`src/rtl/bg_ctrl_pkg.sv`:
```
`default_nettype none
// ============================================================================
// Module   : bg_ctrl_pkg
// Brief    : Shared opcodes, state encoding and widths for the background
//            rotation controller.
// Revision : 1.0
// ============================================================================
package bg_ctrl_pkg;

    localparam int unsigned c_CNT_W          = 6;
    localparam int unsigned c_PERIOD_W       = 6;
    localparam int unsigned c_DEFAULT_PERIOD = 30;

    localparam logic [2:0] c_OP_NOP         = 3'd0;
    localparam logic [2:0] c_OP_SET_PERIOD  = 3'd1;
    localparam logic [2:0] c_OP_PAUSE       = 3'd2;
    localparam logic [2:0] c_OP_RESUME      = 3'd3;
    localparam logic [2:0] c_OP_STEP        = 3'd4;
    localparam logic [2:0] c_OP_REVERSE     = 3'd5;
    localparam logic [2:0] c_OP_RESET_PHASE = 3'd6;
    localparam logic [2:0] c_OP_RESERVED    = 3'd7;

    localparam logic [0:0] c_ST_RUN    = 1'b0;
    localparam logic [0:0] c_ST_PAUSED = 1'b1;

    // One rotation position in the given direction; 2-bit arithmetic wraps mod 4.
    function automatic logic [1:0] rot_step(input logic [1:0] rot, input logic dir);
        return dir ? (rot - 2'd1) : (rot + 2'd1);
    endfunction

endpackage
`default_nettype wire

```
`src/rtl/step_edge_detect.sv`:
```
`default_nettype none
// ============================================================================
// Module   : step_edge_detect
// Brief    : Rising-edge detector for the synchronous step button level.
// Revision : 1.0
// ============================================================================
module step_edge_detect (
    input  logic clock,
    input  logic reset,
    input  logic level,
    output logic rise
);

    logic r_prev;

    always_ff @(posedge clock or negedge reset) begin
        if (!reset) begin
            r_prev <= 1'b0;
        end else begin
            r_prev <= level;
        end
    end

    assign rise = level & ~r_prev;

endmodule
`default_nettype wire

```
`src/rtl/bg_rotation_ctrl.sv`:
```
`default_nettype none
// ============================================================================
// Module   : bg_rotation_ctrl
// Brief    : Frame-synchronous quadrant colour rotation controller with a
//            one-deep host command slot and a step button.
// Revision : 1.0
// ============================================================================
module bg_rotation_ctrl
    import bg_ctrl_pkg::*;
#(
    parameter int unsigned DEFAULT_PERIOD = c_DEFAULT_PERIOD
) (
    input  logic       clock,
    input  logic       reset,
    input  logic       frameStart,
    input  logic       cmdValid,
    output logic       cmdReady,
    input  logic [2:0] cmdOp,
    input  logic [5:0] cmdArg,
    input  logic       stepButton,
    output logic [1:0] rotationState,
    output logic       paused,
    output logic       direction,
    output logic       updated
);

    localparam logic [c_PERIOD_W-1:0] c_RST_PERIOD =
        (DEFAULT_PERIOD == 0) ? c_PERIOD_W'(1) : c_PERIOD_W'(DEFAULT_PERIOD);

    logic                  r_slot_full;
    logic [2:0]            r_slot_op;
    logic [5:0]            r_slot_arg;
    logic                  r_btn_pending;
    logic [0:0]            r_state;
    logic                  r_dir;
    logic [1:0]            r_rot;
    logic [c_CNT_W-1:0]    r_cnt;
    logic [c_PERIOD_W-1:0] r_period;
    logic                  r_updated;

    logic                  w_btn_rise;
    logic                  w_accept;
    logic                  w_apply_host;
    logic                  w_apply_btn;
    logic [0:0]            w_state_nxt;
    logic                  w_dir_nxt;
    logic [1:0]            w_rot_nxt;
    logic [c_CNT_W-1:0]    w_cnt_nxt;
    logic [c_PERIOD_W-1:0] w_period_nxt;

    step_edge_detect u_step_edge_detect (
        .clock (clock),
        .reset (reset),
        .level (stepButton),
        .rise  (w_btn_rise)
    );

    assign w_accept     = cmdValid & ~r_slot_full;
    // The host slot always wins the frame; the button waits for a frame with no host command.
    assign w_apply_host = frameStart & r_slot_full;
    assign w_apply_btn  = frameStart & ~r_slot_full & r_btn_pending;

    always_comb begin
        w_state_nxt  = r_state;
        w_dir_nxt    = r_dir;
        w_rot_nxt    = r_rot;
        w_cnt_nxt    = r_cnt;
        w_period_nxt = r_period;
        if (w_apply_host) begin
            case (r_slot_op)
                c_OP_SET_PERIOD: begin
                    w_period_nxt = (r_slot_arg == 6'd0) ? 6'd1 : r_slot_arg;
                    w_cnt_nxt    = '0;
                end
                c_OP_PAUSE:  w_state_nxt = c_ST_PAUSED;
                c_OP_RESUME: w_state_nxt = c_ST_RUN;
                c_OP_STEP: begin
                    w_rot_nxt = rot_step(r_rot, r_dir);
                    w_cnt_nxt = '0;
                end
                c_OP_REVERSE: w_dir_nxt = ~r_dir;
                c_OP_RESET_PHASE: begin
                    w_rot_nxt = 2'd0;
                    w_cnt_nxt = '0;
                end
                default: ;
            endcase
        end else if (w_apply_btn) begin
            w_rot_nxt = rot_step(r_rot, r_dir);
            w_cnt_nxt = '0;
        end else if (frameStart && (r_state == c_ST_RUN)) begin
            if (r_cnt == (r_period - 6'd1)) begin
                w_cnt_nxt = '0;
                w_rot_nxt = rot_step(r_rot, r_dir);
            end else begin
                w_cnt_nxt = r_cnt + 6'd1;
            end
        end
    end

    always_ff @(posedge clock or negedge reset) begin
        if (!reset) begin
            r_slot_full   <= 1'b0;
            r_slot_op     <= c_OP_NOP;
            r_slot_arg    <= '0;
            r_btn_pending <= 1'b0;
            r_state       <= c_ST_RUN;
            r_dir         <= 1'b0;
            r_rot         <= 2'd0;
            r_cnt         <= '0;
            r_period      <= c_RST_PERIOD;
            r_updated     <= 1'b0;
        end else begin
            if (w_apply_host) begin
                r_slot_full <= 1'b0;
            end else if (w_accept) begin
                r_slot_full <= 1'b1;
                r_slot_op   <= cmdOp;
                r_slot_arg  <= cmdArg;
            end

            if (w_apply_btn) begin
                r_btn_pending <= 1'b0;
            end else if (w_btn_rise) begin
                r_btn_pending <= 1'b1;
            end

            r_state   <= w_state_nxt;
            r_dir     <= w_dir_nxt;
            r_rot     <= w_rot_nxt;
            r_cnt     <= w_cnt_nxt;
            r_period  <= w_period_nxt;
            r_updated <= (w_rot_nxt != r_rot);
        end
    end

    assign cmdReady      = ~r_slot_full;
    assign rotationState = r_rot;
    assign paused        = (r_state == c_ST_PAUSED);
    assign direction     = r_dir;
    assign updated       = r_updated;

endmodule
`default_nettype wire

```
`config.mk`:
```
export PLATFORM = asap7
export DESIGN_NAME = bg_rotation_ctrl
export DESIGN_NICKNAME = d
export VERILOG_FILES = /design/src/rtl/bg_ctrl_pkg.sv /design/src/rtl/step_edge_detect.sv /design/src/rtl/bg_rotation_ctrl.sv
export SDC_FILE = /design/constraint.sdc
export NUM_CORES = 1
export LEC_CHECK = 0
export BUFFER_PORTS_ARGS = -buffer_cell BUFx4_ASAP7_75t_R
export CORE_MARGIN = 1.5
export CORE_UTILIZATION = 53
export CORNER = BC
export DETAILED_ROUTE_END_ITERATION = 8
export PLACE_DENSITY = 0.86
export SYNTH_ARGS = -nofsm -noshare
export SYNTH_HDL_FRONTEND = slang
export SYNTH_SLANG_ARGS = --single-unit
```
`constraint.sdc`:
```
# times in ps, capacitances in fF
create_clock -name clock -period 180 [get_ports clock]
set_input_delay 27 -clock clock [delete_from_list [all_inputs] [get_ports clock]]
set_output_delay 27 -clock clock [all_outputs]
set_load 10 [all_outputs]
```
`asap7_excerpts/config.mk`:
```
# From asap7/config.mk (excerpt)
# A value set with ?= is a default, which the design's own settings replace.
export DONT_USE_CELLS          = *x1p*_ASAP7* *xp*_ASAP7*
export DONT_USE_CELLS          += SDF* ICG*
export IO_PLACER_H             ?= M4
export IO_PLACER_V             ?= M5
export MIN_ROUTING_LAYER       ?= M2
export MIN_CLK_ROUTING_LAYER   ?= M4
export MAX_ROUTING_LAYER       ?= M7
```
`asap7_excerpts/tech.lef`:
```
# From asap7/lef/asap7_tech_1x_201209.lef (excerpt)
LAYER M2
  TYPE ROUTING ;
  DIRECTION HORIZONTAL ;
  WIDTH 0.018 ;
  PITCH 0.045 0.036 ;
END M2
LAYER M3
  TYPE ROUTING ;
  DIRECTION VERTICAL ;
  PITCH 0.036 ;
  WIDTH 0.018 ;
END M3
LAYER M4
  TYPE ROUTING ;
  DIRECTION HORIZONTAL ;
  PITCH 0.048 ;
  WIDTH 0.024 ;
END M4
LAYER M5
  TYPE ROUTING ;
  DIRECTION VERTICAL ;
  PITCH 0.048 ;
  WIDTH 0.024 ;
END M5
LAYER M6
  TYPE ROUTING ;
  DIRECTION HORIZONTAL ;
  PITCH 0.064 ;
  WIDTH 0.032 ;
END M6
LAYER M7
  TYPE ROUTING ;
  DIRECTION VERTICAL ;
  PITCH 0.064 ;
  WIDTH 0.032 ;
  TYPE ROUTING ;
  DIRECTION VERTICAL ;
END M7
# From asap7/lef/asap7sc7p5t_28_R_1x_220121a.lef (excerpt)
SITE asap7sc7p5t
  CLASS CORE ;
  SIZE 0.054 BY 0.270 ;
END asap7sc7p5t
```
`asap7_excerpts/setRC.tcl`:
```
# From asap7/setRC.tcl (excerpt)
# Resistance in kohm and capacitance in fF, per um of wire. Final timing uses extracted values instead.
set_layer_rc -layer M2 -resistance 4.62311E-02 -capacitance 1.84542E-01
set_layer_rc -layer M3 -resistance 3.63251E-02 -capacitance 1.53955E-01
set_layer_rc -layer M4 -resistance 2.03083E-02 -capacitance 1.89434E-01
set_layer_rc -layer M5 -resistance 1.93005E-02 -capacitance 1.71593E-01
set_layer_rc -layer M6 -resistance 1.18619E-02 -capacitance 1.76146E-01
set_layer_rc -layer M7 -resistance 1.25311E-02 -capacitance 1.47030E-01
set_wire_rc -signal -resistance 3.23151E-02 -capacitance 1.73323E-01
set_wire_rc -clock -resistance 5.13971E-02 -capacitance 1.44549E-01
```
`asap7_excerpts/cells.lib`:
```
/* Excerpt of the cell library that the flow read, with its values unchanged. Cells: for some kinds
   of gate, the type with the most total area after synthesis (run 1). Some cells of the worst setup
   path after synthesis (run 1) are included. Delay tables are given for some arcs of that path.
   Where several tables fit an arc's edges, the slowest sets its delay; tables that set no delay on
   this path are left out. The other tables are samples, cut to their first index points. All files
   have the units and conditions of the first. Everything else is left out. */
/* asap7/lib/NLDM/asap7sc7p5t_AO_RVT_FF_nldm_211120.lib.gz */
library (asap7sc7p5t_AO_RVT_FF_nldm_211120) {
  delay_model : table_lookup;
  capacitive_load_unit (1,ff);
  leakage_power_unit : "1pW";
  time_unit : "1ps";
  voltage_unit : "1V";
  nom_temperature : 0;
  nom_voltage : 0.77;
  operating_conditions (PVT_0P77V_0C) {
    process : 1;
    temperature : 0;
    voltage : 0.77;
  }
  lu_table_template (delay_template_7x7_x1) {
    variable_1 : input_net_transition;
    variable_2 : total_output_net_capacitance;
  }
  cell (AO32x1_ASAP7_75t_R) {
    area : 0.11664;
    pin (Y) {
      direction : output;
      function : "(A1 * A2 * A3) + (B1 * B2)";
      timing () {
        related_pin : "B2";
        timing_sense : positive_unate;
        timing_type : combinational;
        when : "(A1 * A2 * !A3 * B1)";
        cell_fall (delay_template_7x7_x1) {
          index_1 ("5, 10, 20, 40, 80, 160, 320");
          index_2 ("0.72, 1.44, 2.88, 5.76, 11.52, 23.04, 46.08");
          values ( \
            "20.9491, 23.4262, 27.5459, 34.786, 48.3803, 75.12, 128.402", \
            "22.3644, 24.8512, 28.9608, 36.2063, 49.8099, 76.5502, 129.833", \
            "25.5046, 27.9711, 32.1009, 39.3443, 52.9414, 79.6802, 132.964", \
            "31.3721, 33.835, 38.1096, 45.3074, 59.019, 85.7427, 139.036", \
            "39.7385, 42.3619, 46.6577, 54.0337, 67.7743, 94.5449, 147.815", \
            "51.5792, 54.4751, 58.9684, 66.4794, 79.9093, 106.959, 160.443", \
            "68.613, 71.9, 76.836, 84.6859, 98.4374, 125.059, 178.413" \
          );
        }
      }
    }
    pin (A1) {
      direction : input;
      capacitance : 0.555933;
    }
    pin (A2) {
      direction : input;
      capacitance : 0.469737;
    }
    pin (A3) {
      direction : input;
      capacitance : 0.517448;
    }
    pin (B1) {
      direction : input;
      capacitance : 0.485909;
    }
    pin (B2) {
      direction : input;
      capacitance : 0.443089;
    }
  }
}
/* asap7/lib/NLDM/asap7sc7p5t_INVBUF_RVT_FF_nldm_220122.lib.gz */
library (asap7sc7p5t_INVBUF_RVT_FF_nldm_211120) {
  lu_table_template (delay_template_7x7_x1) {
    variable_1 : input_net_transition;
    variable_2 : total_output_net_capacitance;
  }
  cell (BUFx3_ASAP7_75t_R) {
    area : 0.08748;
    pin (Y) {
      direction : output;
      function : "A";
      timing () {
        related_pin : "A";
        timing_sense : positive_unate;
        timing_type : combinational;
        cell_fall (delay_template_7x7_x1) {
          index_1 ("5, 10, 20, 40, 80, 160, 320");
          index_2 ("1.44, 2.88, 5.76, 11.52, 23.04, 46.08, 92.16");
          values ( \
            "12.1753, 13.7857, 16.5021, 21.2998, 30.376, 48.2728, 83.9723", \
            "13.7892, 15.4008, 18.1104, 22.91, 31.9999, 49.9048, 85.5989", \
            "16.8735, 18.4813, 21.196, 26.0084, 35.091, 52.977, 88.6855", \
            "21.4569, 23.1935, 26.0286, 30.9357, 40.0614, 57.9568, 93.6266", \
            "27.9178, 29.7985, 32.795, 37.8172, 47.0131, 64.9496, 100.498", \
            "36.7644, 38.8452, 42.1467, 47.4446, 56.6964, 74.5096, 110.114", \
            "49.6091, 51.953, 55.6697, 61.3955, 71.0156, 88.8578, 124.479" \
          );
        }
      }
    }
    pin (A) {
      direction : input;
      capacitance : 0.693513;
    }
  }
}
/* asap7/lib/NLDM/asap7sc7p5t_OA_RVT_FF_nldm_211120.lib.gz */
library (asap7sc7p5t_OA_RVT_FF_nldm_211120) {
  lu_table_template (delay_template_7x7_x1) {
    variable_1 : input_net_transition;
    variable_2 : total_output_net_capacitance;
  }
  cell (OA211x2_ASAP7_75t_R) {
    area : 0.11664;
    pin (Y) {
      direction : output;
      function : "(A1 * B * C) + (A2 * B * C)";
      timing () {
        related_pin : "B";
        timing_sense : positive_unate;
        timing_type : combinational;
        when : "(A1 * !A2 * C)";
        cell_rise (delay_template_7x7_x1) {
          index_1 ("5, 10, 20, 40, 80, 160, 320");
          index_2 ("1.44, 2.88, 5.76, 11.52, 23.04, 46.08, 92.16");
          values ( \
            "19.9853, 22.859, 27.6357, 35.9594, 51.4934, 81.8854, 142.439", \
            "21.0047, 23.8775, 28.6563, 36.9866, 52.5196, 82.9174, 143.468", \
            "23.1398, 26.0131, 30.7879, 39.1017, 54.6335, 85.0333, 145.587", \
            "26.4805, 29.3783, 34.2161, 42.6223, 58.17, 88.5883, 149.136", \
            "31.1731, 34.1676, 39.0616, 47.5133, 63.1819, 93.7542, 154.264", \
            "36.3598, 39.571, 44.6272, 53.0895, 68.7343, 99.3143, 159.993", \
            "40.5788, 44.1709, 49.7275, 58.5501, 74.2858, 104.497, 165.414" \
          );
        }
      }
    }
    pin (A1) {
      direction : input;
      capacitance : 0.541166;
    }
    pin (A2) {
      direction : input;
      capacitance : 0.570419;
    }
    pin (B) {
      direction : input;
      capacitance : 0.437017;
    }
    pin (C) {
      direction : input;
      capacitance : 0.447261;
    }
  }
}
/* asap7/lib/NLDM/asap7sc7p5t_SIMPLE_RVT_FF_nldm_211120.lib.gz */
library (asap7sc7p5t_SIMPLE_RVT_FF_nldm_250407) {
  cell (NAND2x1_ASAP7_75t_R) {
    area : 0.08748;
    cell_leakage_power : 73.0228;
    leakage_power () {
      value : 73.0228;
    }
    pin (Y) {
      direction : output;
      function : "(!A) + (!B)";
    }
    pin (A) {
      direction : input;
      capacitance : 1.07898;
    }
    pin (B) {
      direction : input;
      capacitance : 1.08055;
    }
  }
  cell (XNOR2x2_ASAP7_75t_R) {
    area : 0.16038;
    cell_leakage_power : 154.365;
    leakage_power () {
      value : 154.365;
    }
    pin (Y) {
      direction : output;
      function : "(A * B) + (!A * !B)";
    }
    pin (A) {
      direction : input;
      capacitance : 1.08224;
    }
    pin (B) {
      direction : input;
      capacitance : 1.01434;
    }
  }
}
/* asap7/lib/NLDM/asap7sc7p5t_SEQ_RVT_FF_nldm_220123.lib */
library (asap7sc7p5t_SEQ_RVT_FF_nldm_220123) {
  power_lut_template (passive_power_template_7x1) {
    variable_1 : input_transition_time;
  }
  cell (DFFASRHQNx1_ASAP7_75t_R) {
    area : 0.37908;
    leakage_power () {
      value : 190.671;
    }
    pin (QN) {
      direction : output;
      function : "IQN";
    }
    pin (CLK) {
      direction : input;
      capacitance : 0.503152;
      internal_power () {
        when : "(!D * !RESETN * !SETN * !QN)";
        rise_power (passive_power_template_7x1) {
          index_1 ("5, 10");
          values ( \
            "0.3345, 0.32966" \
          );
        }
      }
    }
    pin (D) {
      direction : input;
      capacitance : 0.623429;
    }
    pin (RESETN) {
      direction : input;
      capacitance : 0.802909;
    }
    pin (SETN) {
      direction : input;
      capacitance : 1.16446;
    }
    ff (IQN,IQNN) {
      clear : "!SETN";
      clocked_on : "CLK";
      next_state : "!D";
      preset : "!RESETN";
    }
  }
}
```
# The excerpt's cells in the synthesized netlist (run 1)
[synth_cell_usage] lib_cell="DFFASRHQNx1" n=29 total_area_um2=10.993
[synth_cell_usage] lib_cell="NAND2x1" n=14 total_area_um2=1.225
[synth_cell_usage] lib_cell="XNOR2x2" n=7 total_area_um2=1.123
[synth_cell_usage] lib_cell="AO32x1" n=2 total_area_um2=0.233
[synth_cell_usage] lib_cell="OA211x2" n=2 total_area_um2=0.233
[synth_cell_usage] lib_cell="BUFx3" n=1 total_area_um2=0.087
[synth_cell_usage] lib_cell="other types (26)" n=103 total_area_um2=10.075
[synth_cell_usage] lib_cell="total" n=158 total_area_um2=23.970

# Slew, load and delay along the worst setup path after synthesis (run 1)
# Ideal clock, no wire load.
[synth_path_start] path_kind="register -> register" launch_clock_arrival_ps=0.0
[synth_arcs] lib_cell="DFFASRHQNx1" arc="CLK to QN" edge_in_out="rise to fall" in_slew_ps=0.0 output_load_fF=10.69 arc_delay_ps=68.2
[synth_arcs] lib_cell="BUFx3" arc="A to Y" edge_in_out="fall to fall" in_slew_ps=63.0 output_load_fF=8.06 arc_delay_ps=31.9
[synth_arcs] lib_cell="INVx4" arc="A to Y" edge_in_out="fall to rise" in_slew_ps=18.0 output_load_fF=3.89 arc_delay_ps=9.0
[synth_arcs] lib_cell="OAI21x1" arc="A2 to Y" edge_in_out="rise to fall" in_slew_ps=10.7 output_load_fF=3.69 arc_delay_ps=13.3
[synth_arcs] lib_cell="AO32x1" arc="B2 to Y" edge_in_out="fall to fall" in_slew_ps=21.5 output_load_fF=0.58 arc_delay_ps=25.4
[synth_arcs] lib_cell="BUFx2" arc="A to Y" edge_in_out="fall to fall" in_slew_ps=8.1 output_load_fF=5.54 arc_delay_ps=20.1
[synth_arcs] lib_cell="OR4x1" arc="D to Y" edge_in_out="fall to fall" in_slew_ps=16.8 output_load_fF=1.68 arc_delay_ps=31.0
[synth_arcs] lib_cell="NAND2x1" arc="B to Y" edge_in_out="fall to rise" in_slew_ps=15.4 output_load_fF=0.44 arc_delay_ps=8.0
[synth_arcs] lib_cell="OA211x2" arc="B to Y" edge_in_out="rise to rise" in_slew_ps=12.4 output_load_fF=0.62 arc_delay_ps=19.9
[synth_capture] t_arrival_ps=226.8 t_required_ps=165.2 path_slack_ps=-61.6

==> results of run 1 <==
## area by class of cell
type	instances	area (um2)	share of cell area (%)
multi-input combinational	108	11.9	37.6
sequential	29	11.0	34.9
timing repair buffer	51	4.69	14.9
tap	48	1.40	4.44
tie	29	1.27	4.03
inverter	14	0.671	2.13
clock buffer	7	0.612	1.94
## cell usage after synthesis
cell type	count
AO21x2	1
NOR3x1	1
BUFx4f	1
OA211x2	2
XNOR2x2	7
BUFx6f	1
OAI21x1	5
AND5x1	2
INVx1	13
DFFASRHQNx1	29
OA21x2	9
AOI221x1	1
AO32x1	2
XNOR2x1	1
NOR2x1	4
OR4x1	4
AOI21x1	9
INVx4	1
AND3x1	12
NAND2x1	14
BUFx3	1
OR3x1	4
AOI211x1	2
AO21x1	7
NAND3x1	1
AO221x2	1
AND4x2	1
BUFx2	3
XOR2x2	4
AND4x1	3
TIEHIx1	1
AND2x2	11
## cell usage in the layout, fill, tap and decap left out, types with 4 or more instances in the layout
cell / n
BUFx4: 19
XNOR2x2: 7
OR3x1: 4
AOI21x1: 9
OA21x2: 9
XOR2x2: 4
OAI21x1: 5
DFFASRHQNx1: 29
AND2x2: 11
AO21x1: 7
TIEHIx1: 29
INVx1: 12
BUFx3: 29
BUFx2: 9
AND3x1: 12
OR4x1: 4
NAND2x1: 14
## metrics by stage
step	util, %	instances	setup WS (ps)	setup TNS [ps]
final	72.6	286	-19.9	-137
after global routing	72.6	286	-26.3	-196
after CTS	72.4	285	-19.8	-125
after detailed placement	70.3	275	-24.2	-141
after global placement	70.3	275	-19.5	-111
after floorplan	-	186	-52.4	-410
## worst reg2reg max path, stage by stage (launching register included)
cell         delay [ps]
DFFASRHQNx1          49
AND4x2               35
XNOR2x1              17
OR3x1                13
AO221x2              29
AND5x1               32
AO21x1               13
## kinds of logic (layout without fill, tap and decap cells)
logic type,Yosys count,count (layout),share of synthesized area [%]
flip-flops,29,29,45.9
AND/OR/NAND/NOR,57,57,22.2
buffers and inverters,20,72,5.11
other,1,29,0.182
XOR/XNOR,12,12,8.09
AO/OA/AOI/OAI,39,39,18.6
## power groups by stage
stage               registers [W]  logic [W]  clock network (W)
floorplan                0.000424   0.000471                  0
global placement         0.000404   0.000646                  0
detailed placement       0.000406   0.000657                  0
CTS                      0.000399   0.000670           0.000148
global route             0.000405   0.000693           0.000155
finish                   0.000399   0.000672           0.000146
## how the worst min path moves through the flow
stage	end	cells after the start	start	slack, ps
finish	u_step_edge_detect.r_prev$_DFF_PN0_	2	stepButton	7
global route	u_step_edge_detect.r_prev$_DFF_PN0_	2	stepButton	4
CTS	r_slot_full$_DFFE_PN0P_	2	frameStart	1
detailed placement	u_step_edge_detect.r_prev$_DFF_PN0_	1	stepButton	34
global placement	u_step_edge_detect.r_prev$_DFF_PN0_	1	stepButton	34
floorplan	r_period[1]$_DFFE_PN1P_	0	reset	1
## registers in the layout (all words and copies together), names as in the netlist
register	flops
r_slot_full	1
r_slot_op	3
direction	1
updated	1
u_step_edge_detect.r_prev	1
rotationState	2
r_btn_pending	1
r_period	6
r_cnt	6
paused	1
r_slot_arg	6
## layer usage
layer  up-vias  GRT usage (%)
M1         671              -
M2         902           10.4
M3          81           12.1
M4          11           2.56
M5           0           2.08
M6           0              0
M7           -              0
## repair_timing
| action | in CTS | in global routing |
|---|---|---|
| gates resized for setup | 3 | 0 |
| endpoints found under the hold margin | 5 | 1 |
| hold buffers | 2 | 1 |
| pin swaps | 9 | 4 |
| setup endpoints to repair | 9 | 9 |
| setup buffers | 1 | 0 |
==> results.py, run 1 <==
metrics = {
    "status": {
        "status": "complete, but fails checks",
        "violations": "setup timing",
    },
    "route": {
        "wl_m2_um": 140,
        "dr.pass1.iters": 4,
        "dr_wl_m3_um": 226,
        "drc": 0,
        "wl_m4_um": 38,
        "routed_via_density": 5.82,
        "vias": 1665,
        "top_layer_used": "M5",
        "routed_wirelength_um": 419,
        "drt_iter0_markers": 62,
        "wl_per_cell_um": 1.47,
        "antenna_left": 0,
    },
    "critical_path": {
        "cp_num_cells": 6,
        "cp_max_fo": 5,
        "r2r-end": "r_cnt[5]$_DFFE_PN0P_",
        "critPathArrivalTime_ps": 222,
        "rr_startpoint": "r_period[2]$_DFFE_PN1P_",
        "path_class": "reg -> reg",
        "crit_path_start_kind": "flop",
        "path_delay_family": "simple AND/OR/NAND/NOR gates",
        "cpMaxStageDelayCell": "DFFASRHQNx1",
        "worstPathRequired_ps": 202,
        "critPathBufInv": 0,
        "regToRegSetupSlack_ps": -20,
        "critical_path.endpoint": "r_cnt[5]$_DFFE_PN0P_",
        "crit_start": "r_period[2]$_DFFE_PN1P_",
        "worstRegToRegCells": 6,
        "cp_cell_sequence": "AND4x2, XNOR2x1, OR3x1, AO221x2, AND5x1, AO21x1",
        "endpoint_kind": "flop",
        "cpPeakStageDelay_ps": 49,
    },
    "final_layout": {
        "layout.nets": 252,
        "fillCellCount": 217,
        "area_growth_pct": 31.4,
        "fin_area_um2": 31.5,
        "antenna_cells": 0,
        "drive_gt1_share_pct": 42.0,
    },
    "floorplanning": {
        "die_w_um": 9.72,
        "dieArea_um2": 94.6,
        "start_util_pct": 55.2,
        "ios": 20,
        "core_area_um2": 43.4,
        "fp.dieH_um": 9.72,
        "row_count": 24,
    },
    "power": {
        "p_per_area_nw_per_um2": 38600,
        "clockPowerShare_pct": 12.0,
        "p_leak_nw": 16.8,
        "p_int_w": 0.000751,
        "power.switching_w": 0.000466,
        "ir_worst_vdd_mv": 7.09,
        "power_frac_seq_pct": 32.8,
        "switching_share_pct": 38.3,
        "pwr-share-comb_pct": 55.2,
        "total_power_w": 0.00122,
    },
    "clock_network": {
        "numCtsBuffers": 5,
        "clock_sinks": 29,
        "clkSlewWorstSetupHoldPaths_ps": 19,
        "cts-htree-levels": 2,
        "root_buffer": "BUFx2",
        "cts_tree": "done",
        "insertion_delay_ps": 36,
        "clk_path_buf_depth": 2,
    },
    "sta": {
        "timing.fmax_ghz": 5.00,
        "slew_violations": 0,
        "post-route-min-period_ps": 200,
        "grt_setup_unrepaired": "true",
        "finalHoldViolations": 0,
        "layout_worst_path_cycle_share_pct": 111,
        "fin_worst_skew_ps": 2.92,
        "setup_viol": 9,
        "worst_slack_ps": -19.9,
        "hold_slack_ps": 6.86,
        "slew_headroom_pct": 83.2,
        "max_slew.worst_pin.slew_ps": 53.7,
    },
    "placement": {
        "post-dp-hpwl_um": 332,
        "portBuffers": 19,
        "gp_congestion": 0.515,
        "placed_area_um2": 30.5,
    },
    "global_route": {
        "grt_max_degree": 30,
        "globalRouteOverflowTotal": 0,
        "grt_pass1_wl_um": 693,
        "grt_pass1_vias": 1645,
        "grt_use_total_pct": 5.61,
    },
    "logic_synthesis": {
        "synthTopCellsByArea": "DFFASRHQNx1, NAND2x1, XNOR2x2",
        "avgSynthCellArea_um2": 0.152,
        "mappedNetlistArea_um2": 24.0,
        "yosysSeqAreaShare_pct": 45.9,
        "yosysTopAreaCellShare_pct": 45.9,
        "ys_ff_latch": 29,
        "synth.largest_area_cell": "DFFASRHQNx1",
        "synthCells": 158,
        "yosys_warnings": 1,
        "yosysUniqueCellTypes": 32,
    },
    "min_path": {
        "hold_path_class": "in -> reg",
    },
    "job": {
        "drv_cap": 0,
    },
}
(Power assumes the default switching activity.)
==> run 2: changes to the inputs <==
SLEW_MARGIN = 30   (was default)
clock period = 160 ps   (was 180 ps; I/O delays follow)
==> results.py, run 2 (same netlist as run 1, synthesis figures left out) <==
metrics = {
    "power": {
        "power.switching_w": 0.000563,
        "ir_worst_vdd_mv": 9.18,
        "clockPowerShare_pct": 15.1,
        "switching_share_pct": 37.0,
        "p_leak_nw": 18.2,
        "pwr-share-comb_pct": 55.1,
        "power_frac_seq_pct": 29.7,
        "total_power_w": 0.00152,
        "p_per_area_nw_per_um2": 45900,
        "p_int_w": 0.000956,
    },
    "final_layout": {
        "antenna_cells": 0,
        "layout.nets": 262,
        "top_regs": "r_cnt (6), r_period (6), r_slot_arg (6)",
        "layoutNonFillerInstCount": 297,
        "layout_commonest_cell": "BUFx3",
        "drive_gt1_share_pct": 46.2,
        "multi_input_comb_area_um2": 11.9,
        "seqCellArea_um2": 11.0,
        "area_growth_pct": 38.0,
        "mostFrequentLayoutCells": "BUFx3, DFFASRHQNx1, TIEHIx1",
        "fillCellCount": 180,
    },
    "sta": {
        "setup_viol": 9,
        "finalHoldViolations": 0,
        "post-route-min-period_ps": 203,
        "max_slew.worst_pin.slew_ps": 56.5,
        "slew_violations": 0,
        "timing.fmax_ghz": 4.92,
        "slew_headroom_pct": 82.3,
        "layout_worst_path_cycle_share_pct": 127,
        "fin_worst_skew_ps": 2.66,
        "worst_slack_ps": -43.1,
        "grt_setup_unrepaired": "true",
    },
    "job": {
        "drv_cap": 0,
    },
    "route": {
        "wl_per_cell_um": 1.63,
        "drc": 0,
        "wl_m4_um": 40,
        "routed_wirelength_um": 485,
        "antenna_left": 0,
        "vias": 1828,
        "dr_wl_m3_um": 274,
        "routed_via_density": 6.15,
        "drt_iter0_markers": 17,
        "dr.pass1.iters": 2,
        "wl_m2_um": 157,
    },
    "floorplanning": {
        "dieArea_um2": 94.6,
        "fp.dieH_um": 9.72,
        "die_w_um": 9.72,
        "start_util_pct": 55.2,
        "row_count": 24,
        "ios": 20,
        "core_area_um2": 43.4,
    },
    "clock_network": {
        "cts-htree-levels": 2,
        "clock_sinks": 29,
        "clk_path_buf_depth": 2,
        "root_buffer": "BUFx2",
        "numCtsBuffers": 5,
        "cts_tree": "done",
        "insertion_delay_ps": 37,
        "clkSlewWorstSetupHoldPaths_ps": 20,
    },
    "critical_path": {
        "critPathArrivalTime_ps": 228,
        "worstPathRequired_ps": 184,
        "rr_startpoint": "r_slot_op[2]$_DFFE_PN0P_",
        "regToRegSetupSlack_ps": -43,
        "cp_max_fo": 7,
        "r2r-end": "r_cnt[3]$_DFFE_PN0P_",
        "crit_path_start_kind": "flop",
        "endpoint_kind": "flop",
        "path_class": "reg -> reg",
        "worstRegToRegCells": 6,
    },
    "global_route": {
        "grt_max_degree": 30,
        "grt_pass1_wl_um": 801,
        "grt_pass1_vias": 1751,
        "grt_use_m2_pct": 11.8,
        "globalRouteOverflowTotal": 0,
        "gr-usage-m4_pct": 2.35,
        "use_m3_pct": 14.7,
        "grt-busiest-layer": "M3",
        "grt_use_total_pct": 6.44,
    },
    "min_path": {
        "min_to": "r_slot_arg[1]$_DFFE_PN0P_",
        "hold_path_class": "in -> reg",
        "hold_depth": 2,
        "hold_start": "cmdArg[1]",
    },
    "placement": {
        "gp_congestion": 0.500,
        "portBuffers": 19,
        "placedCellCount": 279,
        "dp_slack_ps": -45.2,
        "post-dp-hpwl_um": 357,
    },
    "status": {
        "violations": "setup timing",
        "status": "complete, but fails checks",
    },
}
[run 2: final cells by class]
class / count / area share [%]
Timing Repair Buffer: 61 / 17.7
Tie cell: 29 / 3.84
Tap cell: 48 / 4.23
Multi-Input combinational cell: 108 / 36.1
Inverter: 14 / 2.16
Sequential cell: 29 / 33.2
Clock buffer: 8 / 2.73
[run 2: repair_timing]
item,in CTS,in global routing
cloned,0,1
resized for setup,9,9
endpoints found under the setup margin,13,24
hold buffers,2,1
endpoints found under the hold margin,26,1
pin swaps,11,7
setup buffers,4,2
[run 2: critical path, stage by stage, from the launching register on]
cell         delay, ps
DFFASRHQNx1         51
INVx2               14
OR3x1               23
AO32x2              37
OR4x1               33
NAND2x1              9
OA211x2             20
[run 2: power groups by stage]
stage                     Sequential (W)  Clock (W)  Combinational, W
after detailed placement        0.000459          0          0.000774
final                           0.000452   0.000230          0.000838
after global placement          0.000456          0          0.000756
after global routing            0.000457   0.000238          0.000864
after CTS                       0.000449   0.000230          0.000814
after floorplan                 0.000477          0          0.000530
[run 2: layer usage]
| metal | up-vias | part of all wire (%) |
|---|---|---|
| M1 | 692 | - |
| M6 | 0 | 0 |
| M2 | 1022 | 32 |
| M3 | 97 | 56 |
| M4 | 17 | 8.2 |
| M7 | - | 0 |
| M5 | 0 | 2.7 |
[run 2: worst max-delay path by stage]
stage	from	endpoint	slack (ps)	cells after the start
2_1_floorplan	r_slot_full$_DFFE_PN0P_	r_cnt[3]$_DFFE_PN0P_	-72	8
4_1_cts	r_period[2]$_DFFE_PN1P_	r_cnt[3]$_DFFE_PN0P_	-41	6
3_5_place_dp	r_slot_op[2]$_DFFE_PN0P_	r_cnt[3]$_DFFE_PN0P_	-45	6
3_3_place_gp	r_slot_op[2]$_DFFE_PN0P_	r_cnt[3]$_DFFE_PN0P_	-40	6
5_1_grt	r_period[2]$_DFFE_PN1P_	r_cnt[3]$_DFFE_PN0P_	-47	6
6_report	r_slot_op[2]$_DFFE_PN0P_	r_cnt[3]$_DFFE_PN0P_	-43	6
[run 2: through the flow]
step	instance area [um2]	setup TNS, ps	util (%)	hold slack, ps
after detailed placement	30.9	-308	71.2	31.5
after global placement	30.9	-274	71.2	31.3
after CTS	32.6	-310	75.1	0.860
after global routing	33.1	-376	76.2	1.83
final	33.1	-328	76.2	3.96
after floorplan	25.4	-939	-	-1.79
==> run 3: changes to the inputs <==
CORE_MARGIN = 1   (was 1.5)
CORE_UTILIZATION = 61   (was 53)
PLACE_DENSITY = 0.92   (was 0.86)
clock period = 240 ps   (was 160 ps; I/O delays follow)
==> results.py, run 3 (same netlist as run 1, synthesis figures left out) <==
metrics = {
    "status": {
        "status": "completed",
    },
    "clock_network": {
        "insertion_delay_ps": 36,
        "root_buffer": "BUFx2",
        "numCtsBuffers": 5,
        "postCtsSetupRepairBufs": 0,
        "clock_sinks": 29,
        "clkSlewWorstSetupHoldPaths_ps": 20,
        "cts-htree-levels": 2,
        "cts_resized": 0,
        "cts_hold_buf": 0,
        "cts_tree": "done",
        "clk_path_buf_depth": 2,
    },
    "global_route": {
        "grt_max_degree": 30,
        "grt_pass1_vias": 1520,
        "grt_use_total_pct": 7.41,
        "grt_pass1_wl_um": 636,
        "globalRouteOverflowTotal": 0,
    },
    "floorplanning": {
        "core_area_um2": 36.9,
        "fp.dieH_um": 8.27,
        "row_count": 22,
        "dieArea_um2": 68.4,
        "start_util_pct": 65.0,
        "ios": 20,
        "die_w_um": 8.27,
    },
    "job": {
        "drv_cap": 0,
    },
    "route": {
        "routed_wirelength_um": 372,
        "dr.pass1.iters": 2,
        "routed_via_density": 6.21,
        "vias": 1570,
        "drc": 0,
        "antenna_left": 0,
        "drt_iter0_markers": 45,
        "wl_per_cell_um": 1.47,
    },
    "power": {
        "ir_worst_vdd_mv": 12.1,
        "switching_share_pct": 39.7,
        "power.switching_w": 0.000328,
        "p_int_w": 0.000497,
        "p_per_area_nw_per_um2": 28800,
        "p_leak_nw": 14.3,
        "power_frac_seq_pct": 39.0,
        "clockPowerShare_pct": 12.4,
        "pwr-share-comb_pct": 48.6,
    },
    "sta": {
        "post-route-min-period_ps": 218,
        "slew_violations": 0,
        "fin_worst_skew_ps": 3.00,
        "timing.fmax_ghz": 4.59,
        "layout_worst_path_cycle_share_pct": 90.8,
        "max_slew.worst_pin.slew_ps": 99.0,
        "hold_slack_ps": 4.32,
        "setup_viol": 0,
        "slew_headroom_pct": 69.1,
        "grt_setup_unrepaired": "false",
        "fin_setup_tns_ps": 0,
        "finalHoldViolations": 0,
    },
    "critical_path": {
        "critPathArrivalTime_ps": 241,
        "cp_max_fo": 6,
        "worstPathRequired_ps": 263,
        "regToRegSetupSlack_ps": 22,
        "endpoint_kind": "flop",
        "path_class": "reg -> reg",
        "crit_path_start_kind": "flop",
    },
    "placement": {
        "gp_congestion": 0.513,
        "portBuffers": 19,
        "post-dp-hpwl_um": 295,
        "placed_area_um2": 28.0,
    },
    "min_path": {
        "hold_path_class": "in -> reg",
    },
    "final_layout": {
        "fin_area_um2": 28.6,
        "layout.nets": 222,
        "antenna_cells": 0,
        "top_regs": "r_cnt (6), r_period (6), r_slot_arg (6)",
        "mostFrequentLayoutCells": "DFFASRHQNx1, TIEHIx1, BUFx4",
        "drive_gt1_share_pct": 31.6,
        "area_growth_pct": 19.3,
    },
}
==> run 3: cell types whose count changed in the layout (fill, tap and decap cells not counted), sizes merged <==
cell	change
BUF	-40
==> run 3: layout make-up <==
class	count	area [um2]
Fill cell	184	8.28
Timing Repair Buffer	21	2.11
Tap cell	44	1.28
Inverter	14	0.656
Clock buffer	8	0.583
Sequential cell	29	11.0
Multi-Input combinational cell	108	11.7
Tie cell	29	1.27
==> run 3: power groups by stage <==
stage | Clock [W] | Combinational [W] | Sequential, W
floorplan | 0 | 0.000351 | 0.000318
global placement | 0 | 0.000395 | 0.000324
detailed placement | 0 | 0.000401 | 0.000327
CTS | 0.000103 | 0.000401 | 0.000322
global route | 0.000109 | 0.000415 | 0.000326
finish | 0.000102 | 0.000401 | 0.000321
==> run 3: metal layers <==
layer,vias to the layer above,global-route usage [%],wire length [um]
M1,613,-,-
M2,868,15.0,129
M3,77,15.5,200
M4,12,3.26,36
M5,0,2.32,7
M6,0,0,0
M7,-,0,0
==> run 3: worst max-delay path: stages, from the launching register on <==
cell and delay, ps:
DFFASRHQNx1 60, AND4x2 38, XNOR2x1 17, OR3x1 14, AO221x2 29, AND5x1 31, AO21x1 13
==> run 3: path summary, 6_finish.rpt <==
| check | startpoint | endpoint | cells past startpoint |
|---|---|---|---|
| max | r_period[1]$_DFFE_PN1P_ | r_cnt[5]$_DFFE_PN0P_ | 6 |
| min | stepButton | u_step_edge_detect.r_prev$_DFF_PN0_ | 1 |
| max reg2reg | r_period[1]$_DFFE_PN1P_ | r_cnt[5]$_DFFE_PN0P_ | 6 |
| min reg2reg | r_period[5]$_DFFE_PN0P_ | r_period[5]$_DFFE_PN0P_ | 1 |
| max in group asynchronous | reset | r_period[4]$_DFFE_PN1P_ | 1 |
| min in group asynchronous | reset | r_cnt[1]$_DFFE_PN0P_ | 1 |
==> run 3: stage by stage <==
step / cells / power (W) / utilization (%) / worst slack (ps)
after global placement: 245 / 0.000719 / 76.0 / 30.9
final: 253 / 0.000824 / 77.5 / 22.0
after detailed placement: 245 / 0.000727 / 76.0 / 26.0
after CTS: 253 / 0.000826 / 77.5 / 23.1
after floorplan: 186 / 0.000669 / - / 2.31
after global routing: 253 / 0.000849 / 77.5 / 18.2
